### src/rtl/calc_entry_if.sv
// Key-entry / ALU / display signal bundle for calc_entry_controller.
// master: the controller; slave: keypad scanner, ALU and display side.
interface calc_entry_if #(
    parameter int unsigned DIGITS = 4
);
    localparam int unsigned W = 4 * DIGITS;

    logic         key_valid;
    logic [3:0]   key_code;
    logic         alu_done;
    logic         alu_err;
    logic [W-1:0] alu_result;
    logic [W-1:0] operand_a;
    logic [W-1:0] operand_b;
    logic [1:0]   op;
    logic         alu_start;
    logic         busy;
    logic         error;
    logic [W-1:0] display_value;

    modport master (
        input  key_valid, key_code, alu_done, alu_err, alu_result,
        output operand_a, operand_b, op, alu_start, busy, error, display_value
    );

    modport slave (
        output key_valid, key_code, alu_done, alu_err, alu_result,
        input  operand_a, operand_b, op, alu_start, busy, error, display_value
    );
endinterface

### src/rtl/calc_entry_controller.sv
// Calculator key-entry sequencer: builds operand A, operator, operand B, runs the ALU handshake.
// Optional ALU watchdog enabled by defining CALC_TIMEOUT_EN.
module calc_entry_controller #(
    parameter int unsigned DIGITS  = 4,
    parameter int unsigned TIMEOUT = 1000
) (
    input logic          clock,
    input logic          resetn,
    calc_entry_if.master bus
);
    localparam int unsigned W  = 4 * DIGITS;
    localparam int unsigned CW = $clog2(DIGITS + 1);
    localparam logic [CW-1:0] CntFull = CW'(DIGITS);
    localparam logic [3:0] KeyEq  = 4'hE;
    localparam logic [3:0] KeyClr = 4'hF;

    typedef enum logic [2:0] {StEnterA, StEnterB, StExec, StResult, StErr} state_e;

    state_e          state_q, state_d;
    logic [W-1:0]    a_q, a_d;
    logic [W-1:0]    b_q, b_d;
    logic [1:0]      op_q, op_d;
    logic [CW-1:0]   cnt_a_q, cnt_a_d;
    logic [CW-1:0]   cnt_b_q, cnt_b_d;
    logic            start_q, start_d;

`ifdef CALC_TIMEOUT_EN
    localparam int unsigned TW = $clog2(TIMEOUT + 1);
    localparam logic [TW-1:0] TmoLast = TW'(TIMEOUT - 1);
    logic [TW-1:0]   tmo_q, tmo_d;
`else
    logic            unused_timeout;
    assign unused_timeout = (TIMEOUT != 0);
`endif

    logic            is_digit, is_oper, clr_key;
    logic [3:0]      op_code;

    assign is_digit = bus.key_code < 4'd10;
    assign is_oper  = (bus.key_code >= 4'd10) && (bus.key_code <= 4'd13);
    assign op_code  = bus.key_code - 4'd10;
    // Clear is honoured everywhere except while the ALU owns the operands.
    assign clr_key  = bus.key_valid && (bus.key_code == KeyClr) && (state_q != StExec);

    function automatic logic [W-1:0] append(input logic [W-1:0] v, input logic [3:0] d);
        return {v[W-5:0], d};
    endfunction

    always_comb begin
        state_d = state_q;
        a_d     = a_q;
        b_d     = b_q;
        op_d    = op_q;
        cnt_a_d = cnt_a_q;
        cnt_b_d = cnt_b_q;
        start_d = 1'b0;
`ifdef CALC_TIMEOUT_EN
        tmo_d   = tmo_q;
`endif
        unique case (state_q)
            StEnterA: begin
                if (bus.key_valid && is_digit && cnt_a_q < CntFull) begin
                    a_d     = append(a_q, bus.key_code);
                    cnt_a_d = cnt_a_q + 1'b1;
                end else if (bus.key_valid && is_oper) begin
                    op_d    = op_code[1:0];
                    b_d     = '0;
                    cnt_b_d = '0;
                    state_d = StEnterB;
                end
            end
            StEnterB: begin
                if (bus.key_valid && is_digit && cnt_b_q < CntFull) begin
                    b_d     = append(b_q, bus.key_code);
                    cnt_b_d = cnt_b_q + 1'b1;
                end else if (bus.key_valid && is_oper && cnt_b_q == '0) begin
                    op_d = op_code[1:0];
                end else if (bus.key_valid && bus.key_code == KeyEq && cnt_b_q != '0) begin
                    start_d = 1'b1;
                    state_d = StExec;
`ifdef CALC_TIMEOUT_EN
                    tmo_d   = '0;
`endif
                end
            end
            StExec: begin
                if (bus.alu_done) begin
                    if (bus.alu_err) begin
                        state_d = StErr;
                    end else begin
                        a_d     = bus.alu_result;
                        cnt_a_d = CntFull;
                        state_d = StResult;
                    end
                end
`ifdef CALC_TIMEOUT_EN
                else if (tmo_q == TmoLast) begin
                    state_d = StErr;
                end else begin
                    tmo_d = tmo_q + 1'b1;
                end
`endif
            end
            StResult: begin
                if (bus.key_valid && is_digit) begin
                    a_d     = {{(W-4){1'b0}}, bus.key_code};
                    cnt_a_d = CW'(1);
                    state_d = StEnterA;
                end else if (bus.key_valid && is_oper) begin
                    op_d    = op_code[1:0];
                    b_d     = '0;
                    cnt_b_d = '0;
                    state_d = StEnterB;
                end
            end
            StErr: ;
            default: state_d = StEnterA;
        endcase

        if (clr_key) begin
            a_d     = '0;
            b_d     = '0;
            op_d    = 2'd0;
            cnt_a_d = '0;
            cnt_b_d = '0;
            state_d = StEnterA;
        end
    end

    always_ff @(posedge clock or negedge resetn) begin
        if (!resetn) begin
            state_q <= StEnterA;
            a_q     <= '0;
            b_q     <= '0;
            op_q    <= 2'd0;
            cnt_a_q <= '0;
            cnt_b_q <= '0;
            start_q <= 1'b0;
`ifdef CALC_TIMEOUT_EN
            tmo_q   <= '0;
`endif
        end else begin
            state_q <= state_d;
            a_q     <= a_d;
            b_q     <= b_d;
            op_q    <= op_d;
            cnt_a_q <= cnt_a_d;
            cnt_b_q <= cnt_b_d;
            start_q <= start_d;
`ifdef CALC_TIMEOUT_EN
            tmo_q   <= tmo_d;
`endif
        end
    end

    always_comb begin
        bus.display_value = a_q;
        unique case (state_q)
            StEnterB: bus.display_value = (cnt_b_q == '0) ? a_q : b_q;
            StErr:    bus.display_value = {DIGITS{4'hE}};
            default:  bus.display_value = a_q;
        endcase
    end

    assign bus.operand_a = a_q;
    assign bus.operand_b = b_q;
    assign bus.op        = op_q;
    assign bus.alu_start = start_q;
    assign bus.busy      = (state_q == StExec);
    assign bus.error     = (state_q == StErr);
endmodule

### src/flat_wrapper.sv
// flat-port wrapper written by rule: the top's interface ports become plain ports
module calc_entry_controller_flat 
#(
    parameter int unsigned DIGITS  = 4,
    parameter int unsigned TIMEOUT = 1000
)
  (clock, resetn, bus_key_valid, bus_key_code, bus_alu_done, bus_alu_err, bus_alu_result, bus_operand_a, bus_operand_b, bus_op, bus_alu_start, bus_busy, bus_error, bus_display_value);
  calc_entry_if #(.DIGITS(DIGITS)) bus_i ();
  input logic clock;
  input logic resetn;
  input wire logic [$bits(bus_i.key_valid)-1:0] bus_key_valid;
  input wire logic [$bits(bus_i.key_code)-1:0] bus_key_code;
  input wire logic [$bits(bus_i.alu_done)-1:0] bus_alu_done;
  input wire logic [$bits(bus_i.alu_err)-1:0] bus_alu_err;
  input wire logic [$bits(bus_i.alu_result)-1:0] bus_alu_result;
  output wire logic [$bits(bus_i.operand_a)-1:0] bus_operand_a;
  output wire logic [$bits(bus_i.operand_b)-1:0] bus_operand_b;
  output wire logic [$bits(bus_i.op)-1:0] bus_op;
  output wire logic [$bits(bus_i.alu_start)-1:0] bus_alu_start;
  output wire logic [$bits(bus_i.busy)-1:0] bus_busy;
  output wire logic [$bits(bus_i.error)-1:0] bus_error;
  output wire logic [$bits(bus_i.display_value)-1:0] bus_display_value;
  assign bus_i.key_valid = bus_key_valid;
  assign bus_i.key_code = bus_key_code;
  assign bus_i.alu_done = bus_alu_done;
  assign bus_i.alu_err = bus_alu_err;
  assign bus_i.alu_result = bus_alu_result;
  assign bus_operand_a = bus_i.operand_a;
  assign bus_operand_b = bus_i.operand_b;
  assign bus_op = bus_i.op;
  assign bus_alu_start = bus_i.alu_start;
  assign bus_busy = bus_i.busy;
  assign bus_error = bus_i.error;
  assign bus_display_value = bus_i.display_value;
  calc_entry_controller #(.DIGITS(DIGITS), .TIMEOUT(TIMEOUT)) u_core (.clock(clock), .resetn(resetn), .bus(bus_i));
endmodule
### config.mk
export PLATFORM = ihp-sg13g2
export DESIGN_NAME = calc_entry_controller_flat
export DESIGN_NICKNAME = d
export VERILOG_FILES = /design/src/rtl/calc_entry_if.sv /design/src/rtl/calc_entry_controller.sv /design/src/flat_wrapper.sv
export SDC_FILE = /design/constraint.sdc
export NUM_CORES = 1
export LEC_CHECK = 0
export BUFFER_PORTS_ARGS = -buffer_cell sg13g2_buf_2
export CAP_MARGIN = 20
export CORE_MARGIN = 20
export CORE_UTILIZATION = 55
export CTS_CLUSTER_DIAMETER = 50
export DETAILED_ROUTE_END_ITERATION = 8
export GPL_ROUTABILITY_DRIVEN = 0
export PLACE_DENSITY = 0.83
export SLEW_MARGIN = 20
export SYNTH_ARGS = -nofsm -noshare
export SYNTH_HDL_FRONTEND = slang
export SYNTH_SLANG_ARGS = --single-unit
### constraint.sdc
create_clock -name clock -period 3.76 [get_ports clock]
set_input_delay 0.752 -clock clock [delete_from_list [all_inputs] [get_ports clock]]
set_output_delay 0.752 -clock clock [all_outputs]
set_load 0.1 [all_outputs]
==> results of run 1 <==
==> tightest hold or removal path, stage by stage (launching register included) <==
cell	delay [ps]
dfrbpq_1	200
nand2_1	50
o21ai_1	40
==> Yosys cell counts, drive strengths merged, types with 4 or more instances <==
library cell,count
nand2,49
dfrbpq,44
inv,43
o21ai,33
nand3,23
mux2,20
buf,19
a21oi,14
a22oi,14
a21o,7
nand4,6
nor2,6
nor3,6
and2,5
a221oi,4
nand2b,4
==> registers in the layout, indices dropped and copies added (netlist names) <==
register              cells
u_core.state_q            3
u_core.bus.op             2
u_core.bus.alu_start      1
u_core.cnt_b_q            3
u_core.cnt_a_q            3
u_core.bus.operand_a     16
u_core.bus.operand_b     16
==> cell type report <==
type / count / share of cell area (%)
clock buffers: 9 / 2.33
multi-input cells: 210 / 38.2
repair buffers: 107 / 16.4
clock inverters: 4 / 0.389
inverters: 43 / 4.18
flip-flops and latches: 44 / 38.5
==> how the worst max path moves through the flow <==
stage / from / end / slack (ps) / cells after the start
after global placement: u_core.state_q[1] / bus_display_value[5] / 1470 / 8
after detailed placement: u_core.state_q[1] / bus_display_value[5] / 1460 / 8
after floorplan: u_core.state_q[1] / bus_display_value[0] / 1420 / 6
final: u_core.state_q[1] / bus_display_value[5] / 1150 / 8
after CTS: u_core.state_q[1] / bus_display_value[5] / 1180 / 8
after global routing: u_core.state_q[1] / bus_display_value[5] / 1000 / 8
==> power by group through the flow <==
stage,clock network (mW),logic [mW],registers [mW]
final,0.197,1.63,0.983
after CTS,0.200,1.64,0.986
after global routing,0.216,1.71,1.00
after global placement,0,1.62,0.992
after detailed placement,0,1.63,0.994
after floorplan,0,0.938,1.39
==> layer usage <==
layer / up-vias / routed length [um] / track usage [%] / share of wire, %
Metal5: - / 0 / 0 / 0
Metal4: 0 / 251 / 0.0268 / 2.3
Metal3: 57 / 4730 / 13.1 / 44
Metal2: 1145 / 5870 / 21.5 / 54
Metal1: 1302 / - / - / -
==> cells by family (layout without fill, tap and decap cells) <==
logic type	Yosys count	in the layout	synth area share (%)
buf+inv	62	163	10.3
mux	20	20	7.58
simple gates	115	115	20.8
compound gates	72	72	15.4
flops	44	44	45.0
xor+xnor	3	3	0.910
==> metrics by stage <==
stage	cell area, um^2	hold WS (ps)
6_report	5600	307
5_1_grt	5600	318
4_1_cts	5600	309
3_5_place_dp	5450	303
3_3_place_gp	5450	303
2_1_floorplan	4790	278
==> flow_summary.ini, run 1 <==
[run_status]
status = finished, final reports clean

[timing]
worstMarginPinSlew_ps = 357
grt_setup_unrepaired = no
drv_fanout = 0
fmax_mhz = 384
fin_crit_sh_pct = 69.3
fin_ws_ps = 1150
finalSetupViolCount = 0
skew_ps = 12.4
hold_violations = 0
slew_violations = 0
period_needed_ps = 2610
max_slew_margin_pct = 85.8
setup_tns_ps = 0

[cells_and_area]
fin_nets = 440
drive_gt1_share_pct = 21.6
final_cell_mix = buf_2, nand2_1, inv_1
final_core_util_pct = 69.2
area_delta_synth_final_pct = 16.9
multiInputGateArea_um2 = 2140
fillers = 412
final_common_cell = buf_2
antenna_cells = 0
final_cells = 417
register_area_um2 = 2160

[setup_path]
cp_cell_sequence = nand2b_1 -> nor2_1 -> nand2b_1 -> buf_1 -> buf_1 -> nand2_1 -> nand3_1 -> buf_2
worst_setup_path_start_kind = flop
rrSetupSlack_ps = 2030
path_class = flop to primary output
r2r_end = u_core.bus.operand_a[14]
reg2reg_from = u_core.state_q[2]
critPathCaptureType = primary output
critPathTopFamily = simple AND/OR/NAND/NOR gates
path_buf_inv = 3
reg2reg_depth = 7
crit_arrival_ps = 1850
crit_path_max_incr_delay_ps = 250
worstPathMaxFanout = 8
cp.required_ps = 3010
cp_slowest_cell = nand2b_1

[clock_network]
cts_resized = 0
holdBufCountCts = 0
htree_num_levels = 3
cts_setup_buffers = 0
clk_latency_ps = 240
clock_sinks = 44
cts_tree = done
root_buffer = buf_4
clock_path_buffers = 2
clkSlewWorstSetupHoldPaths_ps = 50
cts_made_buffers = 9

[power]
p_leak_nw = 185
total_power_mw = 2.82
p_switching_mw = 1.44
switching_share_pct = 51.1
power_frac_clock_pct = 7.0
seqPwrFrac_pct = 34.9
power_frac_comb_pct = 58.1
p_int_mw = 1.38
ir_worst_vdd_mv = 9.18
power_density_nw_per_um2 = 503

[routing]
num_vias = 2504
first_iter_violations = 254
postRouteAntennaNets = 0
wl_per_cell_um = 26.0
viasPerCell = 6.00
drc = 0
dr.pass1.iters = 4
routed_wl_mm = 10.9

[placed_design]
io_buffer_count = 77
placed_cells = 404
hpwl_mm = 8.88
dp_slack_ps = 1460

[flow_run]
maxCapViolCount = 0

[min_path]
hold_class = flop to flop
min_to = u_core.bus.operand_b[12]
hold_depth = 2
worstHoldStart = u_core.bus.operand_b[8]

[global_route]
grt_pass1_vias = 2511
antenna_found_initial = 0
grt_overflow = 0
grt_pass1_wl_mm = 16.4
track_usage_pct = 8.39
grt_max_degree = 9

[floorplan]
initial_core_util_pct = 59.1
die_y_um = 133
die-area_um2 = 17800
num_io_pins = 78
nWellTaps = 0
std_cell_rows = 23
core_um2 = 8100
die_w_um = 133

[synthesis]
ys_warn_count = 1
syn-cell-area_um2 = 4790
synth_nets = 341
avgSynthCellArea_um2 = 15.2
syn_inst = 316
yosys.area.top_type_share_pct = 45.0
ys_seq_area_share_pct = 45.0
synth_largest_area_cell = dfrbpq_1
ys_ff_latch = 44
synth_area_leaders = dfrbpq_1, mux2_1, nand2_1
synth_cell_types = 32
synth_ff_type = dfrbpq_1
Note: power is estimated with default switching activity, not from simulation.
==> run 2: changes to the inputs <==
- ABC_AREA: unset -> 1
- CORE_UTILIZATION: 55 -> 54
- PLACE_DENSITY: 0.83 -> 0.81
- clock period: 3.76 -> 2.4 ns (I/O delays scaled with it)
==> flow_summary.ini, run 2 <==
[placed_design]
hpwl_mm = 9.27
io_buffer_count = 77
placed_cells = 489

[floorplan]
die-area_um2 = 18500
die_y_um = 136
std_cell_rows = 24
num_io_pins = 78
nWellTaps = 0
initial_core_util_pct = 57.4
die_w_um = 136
core_um2 = 8710

[routing]
viasPerCell = 5.55
postRouteAntennaNets = 0
first_iter_violations = 163
routed_wl_mm = 11.1
metal4_wirelength_um = 372
drc = 0
dr.pass1.iters = 4
num_vias = 2784
wl_metal3_mm = 4.81
wl_per_cell_um = 22.1
wl_metal2_mm = 5.93

[cells_and_area]
drive_gt1_share_pct = 21.7
final_common_cell = nand2_1
final_cell_mix = nand2_1, buf_2, nand3_1
final_core_util_pct = 68.0
antenna_cells = 0
area_delta_synth_final_pct = 18.5
final_cells = 502
fin_nets = 525

[clock_network]
clk_latency_ps = 220
cts_made_buffers = 9
clkSlewWorstSetupHoldPaths_ps = 50
root_buffer = buf_4
htree_num_levels = 3
cts_setup_buffers = 0
holdBufCountCts = 0
cts_resized = 0
cts_tree = done
clock_path_buffers = 2
clock_sinks = 44

[synthesis]
yosys.area.top_type_share_pct = 43.1
syn-cell-area_um2 = 5000
avgSynthCellArea_um2 = 12.6
synth.most_common_cell = nand2_1
ys_ff_latch = 44
synth_nets = 422
synth_cell_types = 20
synth_area_leaders = dfrbpq_1, nand2_1, nand3_1
ys_seq_area_share_pct = 43.1
ys_warn_count = 1
synth_largest_area_cell = dfrbpq_1
synth_common_cells = nand2_1, nand3_1, dfrbpq_1
synth_ff_type = dfrbpq_1
syn_inst = 397

[timing]
fin_crit_sh_pct = 86.6
drv_fanout = 0
worstMarginPinSlew_ps = 372
max_slew_margin_pct = 85.2
slew_violations = 0
whs_ps = 302
grt_setup_unrepaired = no
setup_tns_ps = 0
hold_violations = 0
finalSetupViolCount = 0
period_needed_ps = 2080
skew_ps = 4.92
fmax_mhz = 481

[setup_path]
worst_setup_path_start_kind = flop
crit_arrival_ps = 1600
rrSetupSlack_ps = 790
reg2reg_depth = 9
path_class = flop to primary output
reg2reg_from = u_core.state_q[0]
endpoint = bus_display_value[11]
critPathCaptureType = primary output
crit_start = u_core.state_q[0]
worstPathMaxFanout = 8
cp.required_ps = 1920
r2r_end = u_core.bus.operand_b[14]

[global_route]
grt_overflow = 0
antenna_found_initial = 0
grt_max_degree = 9
track_usage_pct = 8.47
grt_pass1_vias = 2777
grt_pass1_wl_mm = 17.4

[flow_run]
maxCapViolCount = 0

[min_path]
hold_class = flop to flop

[power]
ir_worst_vdd_mv = 4.93
power_density_nw_per_um2 = 667
p_leak_nw = 198

[run_status]
status = finished, final reports clean
[run 2: cell count changes after synthesis, moves of 8 or more]
| cell | change |
|---|---|
| nand2_2 | +11 |
| a22oi_1 | -14 |
| nand2_1 | +78 |
| nand3_1 | +30 |
| mux2_1 | -20 |
| a21oi_1 | +8 |
| nor2_1 | +14 |
[run 2: how the worst min path moves through the flow]
stage	from	endpoint	slack [ps]	depth (start not counted)
2_1_floorplan	u_core.cnt_b_q[1]	u_core.cnt_b_q[1]	280	2
3_3_place_gp	u_core.bus.op[1]	u_core.bus.op[1]	280	2
3_5_place_dp	u_core.bus.op[0]	u_core.bus.op[0]	290	2
4_1_cts	u_core.bus.op[0]	u_core.bus.op[0]	300	2
5_1_grt	u_core.bus.operand_b[8]	u_core.bus.operand_b[8]	330	2
6_report	u_core.bus.operand_a[13]	u_core.bus.operand_a[13]	300	2
[run 2: critical path, cell delays in order, from the launching register on]
cell and delay [ps]:
dfrbpq_1 260, nand2_1 100, nor2_1 150, nand2_1 110, inv_1 100, buf_1 160
buf_1 190, o21ai_1 100, buf_2 200
[run 2: kinds of logic (layout without fill, tap and decap cells)]
group           Yosys count  in the layout  share of synthesized area [%]
simple gates            231            231                           37.4
xor+xnor                  2              2                          0.581
buf+inv                  63            168                           8.50
flops                    44             44                           43.1
compound gates           57             57                           10.3
[run 2: cell type report]
class	instances	area (um^2)
Timing Repair Buffer	111	949
Inverter	44	247
Fill cell	473	2790
Clock buffer	9	131
Multi-Input combinational cell	290	2420
Sequential cell	44	2160
Clock inverter	4	21.8
[run 2: through the flow]
stage / cell area, um^2 / worst slack, ps / power, mW
floorplan: 5000 / 410 / 3.19
global placement: 5770 / 594 / 3.63
detailed placement: 5770 / 572 / 3.66
CTS: 5920 / 313 / 3.96
global route: 5920 / 192 / 4.15
finish: 5920 / 322 / 3.95
[run 2: layer usage]
| metal | up-vias | share of wire [%] | GRT usage (%) |
|---|---|---|---|
| Metal2 | 1213 | 53 | 22.1 |
| Metal5 | - | 0 | 0 |
| Metal3 | 65 | 43 | 12.9 |
| Metal4 | 0 | 3.3 | 0 |
| Metal1 | 1506 | - | - |
[run 2: power breakdown]
group	internal, mW	total (mW)	switching, mW
logic	0.480	2.22	1.74
registers	1.30	1.43	0.131
clock network	0.143	0.301	0.158
total	1.92	3.95	2.03
==> run 3: changes to the inputs <==
- GPL_TIMING_DRIVEN: unset -> 0
==> flow_summary.ini, run 3 (synthesis results as in run 2) <==
[setup_path]
cp_num_cells = 10
worstPathMaxFanout = 8
path_buf_inv = 5
critPathTopFamily = buffers and inverters
worst_setup_path_start_kind = flop
crit_arrival_ps = 1720
endpoint = bus_display_value[10]
reg2reg_depth = 14
reg2reg_from = u_core.state_q[2]
cp_cell_sequence = nand2_1 -> nor2_2 -> nand2_1 -> buf_2 -> inv_1 -> buf_1 -> buf_1 -> a21oi_1 -> o21ai_1 -> buf_4
rrSetupSlack_ps = 430
cp.required_ps = 1920
crit_start = u_core.state_q[0]
crit_path_max_incr_delay_ps = 250
path_class = flop to primary output
critPathCaptureType = primary output
r2r_end = u_core.bus.operand_a[12]
cp_slowest_cell = dfrbpq_1

[placed_design]
io_buffer_count = 77
placed_cells = 504
hpwl_mm = 9.93

[power]
power_density_nw_per_um2 = 671
switching_share_pct = 50.9
total_power_mw = 4.10
power_frac_clock_pct = 7.5
p_switching_mw = 2.09
power_frac_comb_pct = 57.6
ir_worst_vdd_mv = 13.4
seqPwrFrac_pct = 34.9
p_int_mw = 2.01
p_leak_nw = 194

[routing]
routed_wl_mm = 12.1
first_iter_violations = 243
dr.pass1.iters = 4
postRouteAntennaNets = 0
wl_per_cell_um = 23.4
drc = 0
num_vias = 2989
viasPerCell = 5.78

[global_route]
use_metal3_pct = 14.2
track_usage_pct = 9.18
grt_max_degree = 9
grt_use_metal4_pct = 0.0773
metal2_usage_pct = 23.6
antenna_found_initial = 0
grt_pass1_wl_mm = 18.8
grt_pass1_vias = 2891
grt_busiest_layer = Metal2
grt_overflow = 0

[min_path]
hold_class = flop to flop

[floorplan]
nWellTaps = 0
die-area_um2 = 18500
num_io_pins = 78
std_cell_rows = 24
initial_core_util_pct = 57.4
core_um2 = 8710
die_w_um = 136
die_y_um = 136

[timing]
fmax_mhz = 454
drv_fanout = 0
worstMarginPinSlew_ps = 330
max_slew_margin_pct = 86.9
hold_violations = 0
fin_crit_sh_pct = 91.8
finalSetupViolCount = 0
setup_tns_ps = 0
grt_setup_unrepaired = no
period_needed_ps = 2200
skew_ps = 7.48
slew_violations = 0

[clock_network]
clock_sinks = 44
htree_num_levels = 3
cts_setup_buffers = 0
root_buffer = buf_4
clkSlewWorstSetupHoldPaths_ps = 50
cts_made_buffers = 9
cts_tree = done
clk_latency_ps = 230
clock_path_buffers = 2

[cells_and_area]
final_cells = 517
area_delta_synth_final_pct = 22.3
drive_gt1_share_pct = 23.2
antenna_cells = 0
final_common_cell = nand2_1
fin_nets = 540
final_cell_mix = nand2_1, buf_2, nand3_1

[flow_run]
maxCapViolCount = 0

[run_status]
status = finished, final reports clean
## run 3: changes by cell type in the layout (fill, tap and decap cells not counted)
| cell | before | now |
|---|---|---|
| nor2_2 | 4 | 5 |
| buf_4 | 9 | 17 |
| buf_2 | 79 | 80 |
| buf_8 | 0 | 1 |
| nor2_1 | 19 | 18 |
| buf_1 | 32 | 37 |
## run 3: worst min path at each step
stage / depth (start not counted) / startpoint / end
after floorplan: 2 / u_core.cnt_b_q[1] / u_core.cnt_b_q[1]
after global placement: 2 / u_core.bus.op[0] / u_core.bus.op[0]
after detailed placement: 2 / u_core.bus.op[1] / u_core.bus.op[1]
after CTS: 2 / u_core.bus.op[1] / u_core.bus.op[1]
after global routing: 2 / u_core.bus.op[0] / u_core.bus.op[0]
final: 2 / u_core.bus.op[0] / u_core.bus.op[0]
## run 3: power groups by stage
stage / Combinational, mW / Clock, mW / Sequential (mW)
4_1_cts: 2.32 / 0.317 / 1.43
3_5_place_dp: 2.32 / 0 / 1.44
3_3_place_gp: 2.22 / 0 / 1.44
6_report: 2.36 / 0.309 / 1.43
5_1_grt: 2.50 / 0.346 / 1.45
2_1_floorplan: 1.28 / 0 / 1.91
## run 3: layout make-up
type,count,area (um^2)
fill,458,2600
timing repair buffer,107,956
sequential,44,2160
multi-input combinational,290,2420
inverter,44,247
buffer,19,178
clock inverter,4,21.8
clock buffer,9,131
## run 3: what timing repair did
| item | CTS | global route |
|---|---|---|
| hold buffers | 0 | 0 |
| endpoints found under the setup margin | 0 | 10 |
| gates resized for setup | 0 | 9 |
## run 3: layer usage
metal	up-vias	wire, um
Metal1	1541	-
Metal2	1370	6300
Metal3	78	5350
Metal4	0	451
Metal5	-	0
## run 3: stage by stage
stage,hold WS [ps],worst slack (ps),util [%],instance area [um^2]
2_1_floorplan,276,410,-,5000
3_3_place_gp,277,414,65.4,5700
3_5_place_dp,281,252,67.9,5910
4_1_cts,294,41.3,69.6,6070
5_1_grt,316,19.7,70.1,6110
6_report,289,196,70.1,6110
## run 3: worst min-delay path: stages, from the launching register on
cell,delay (ps)
dfrbpq_1,180
nand2_1,40
nand2_1,40
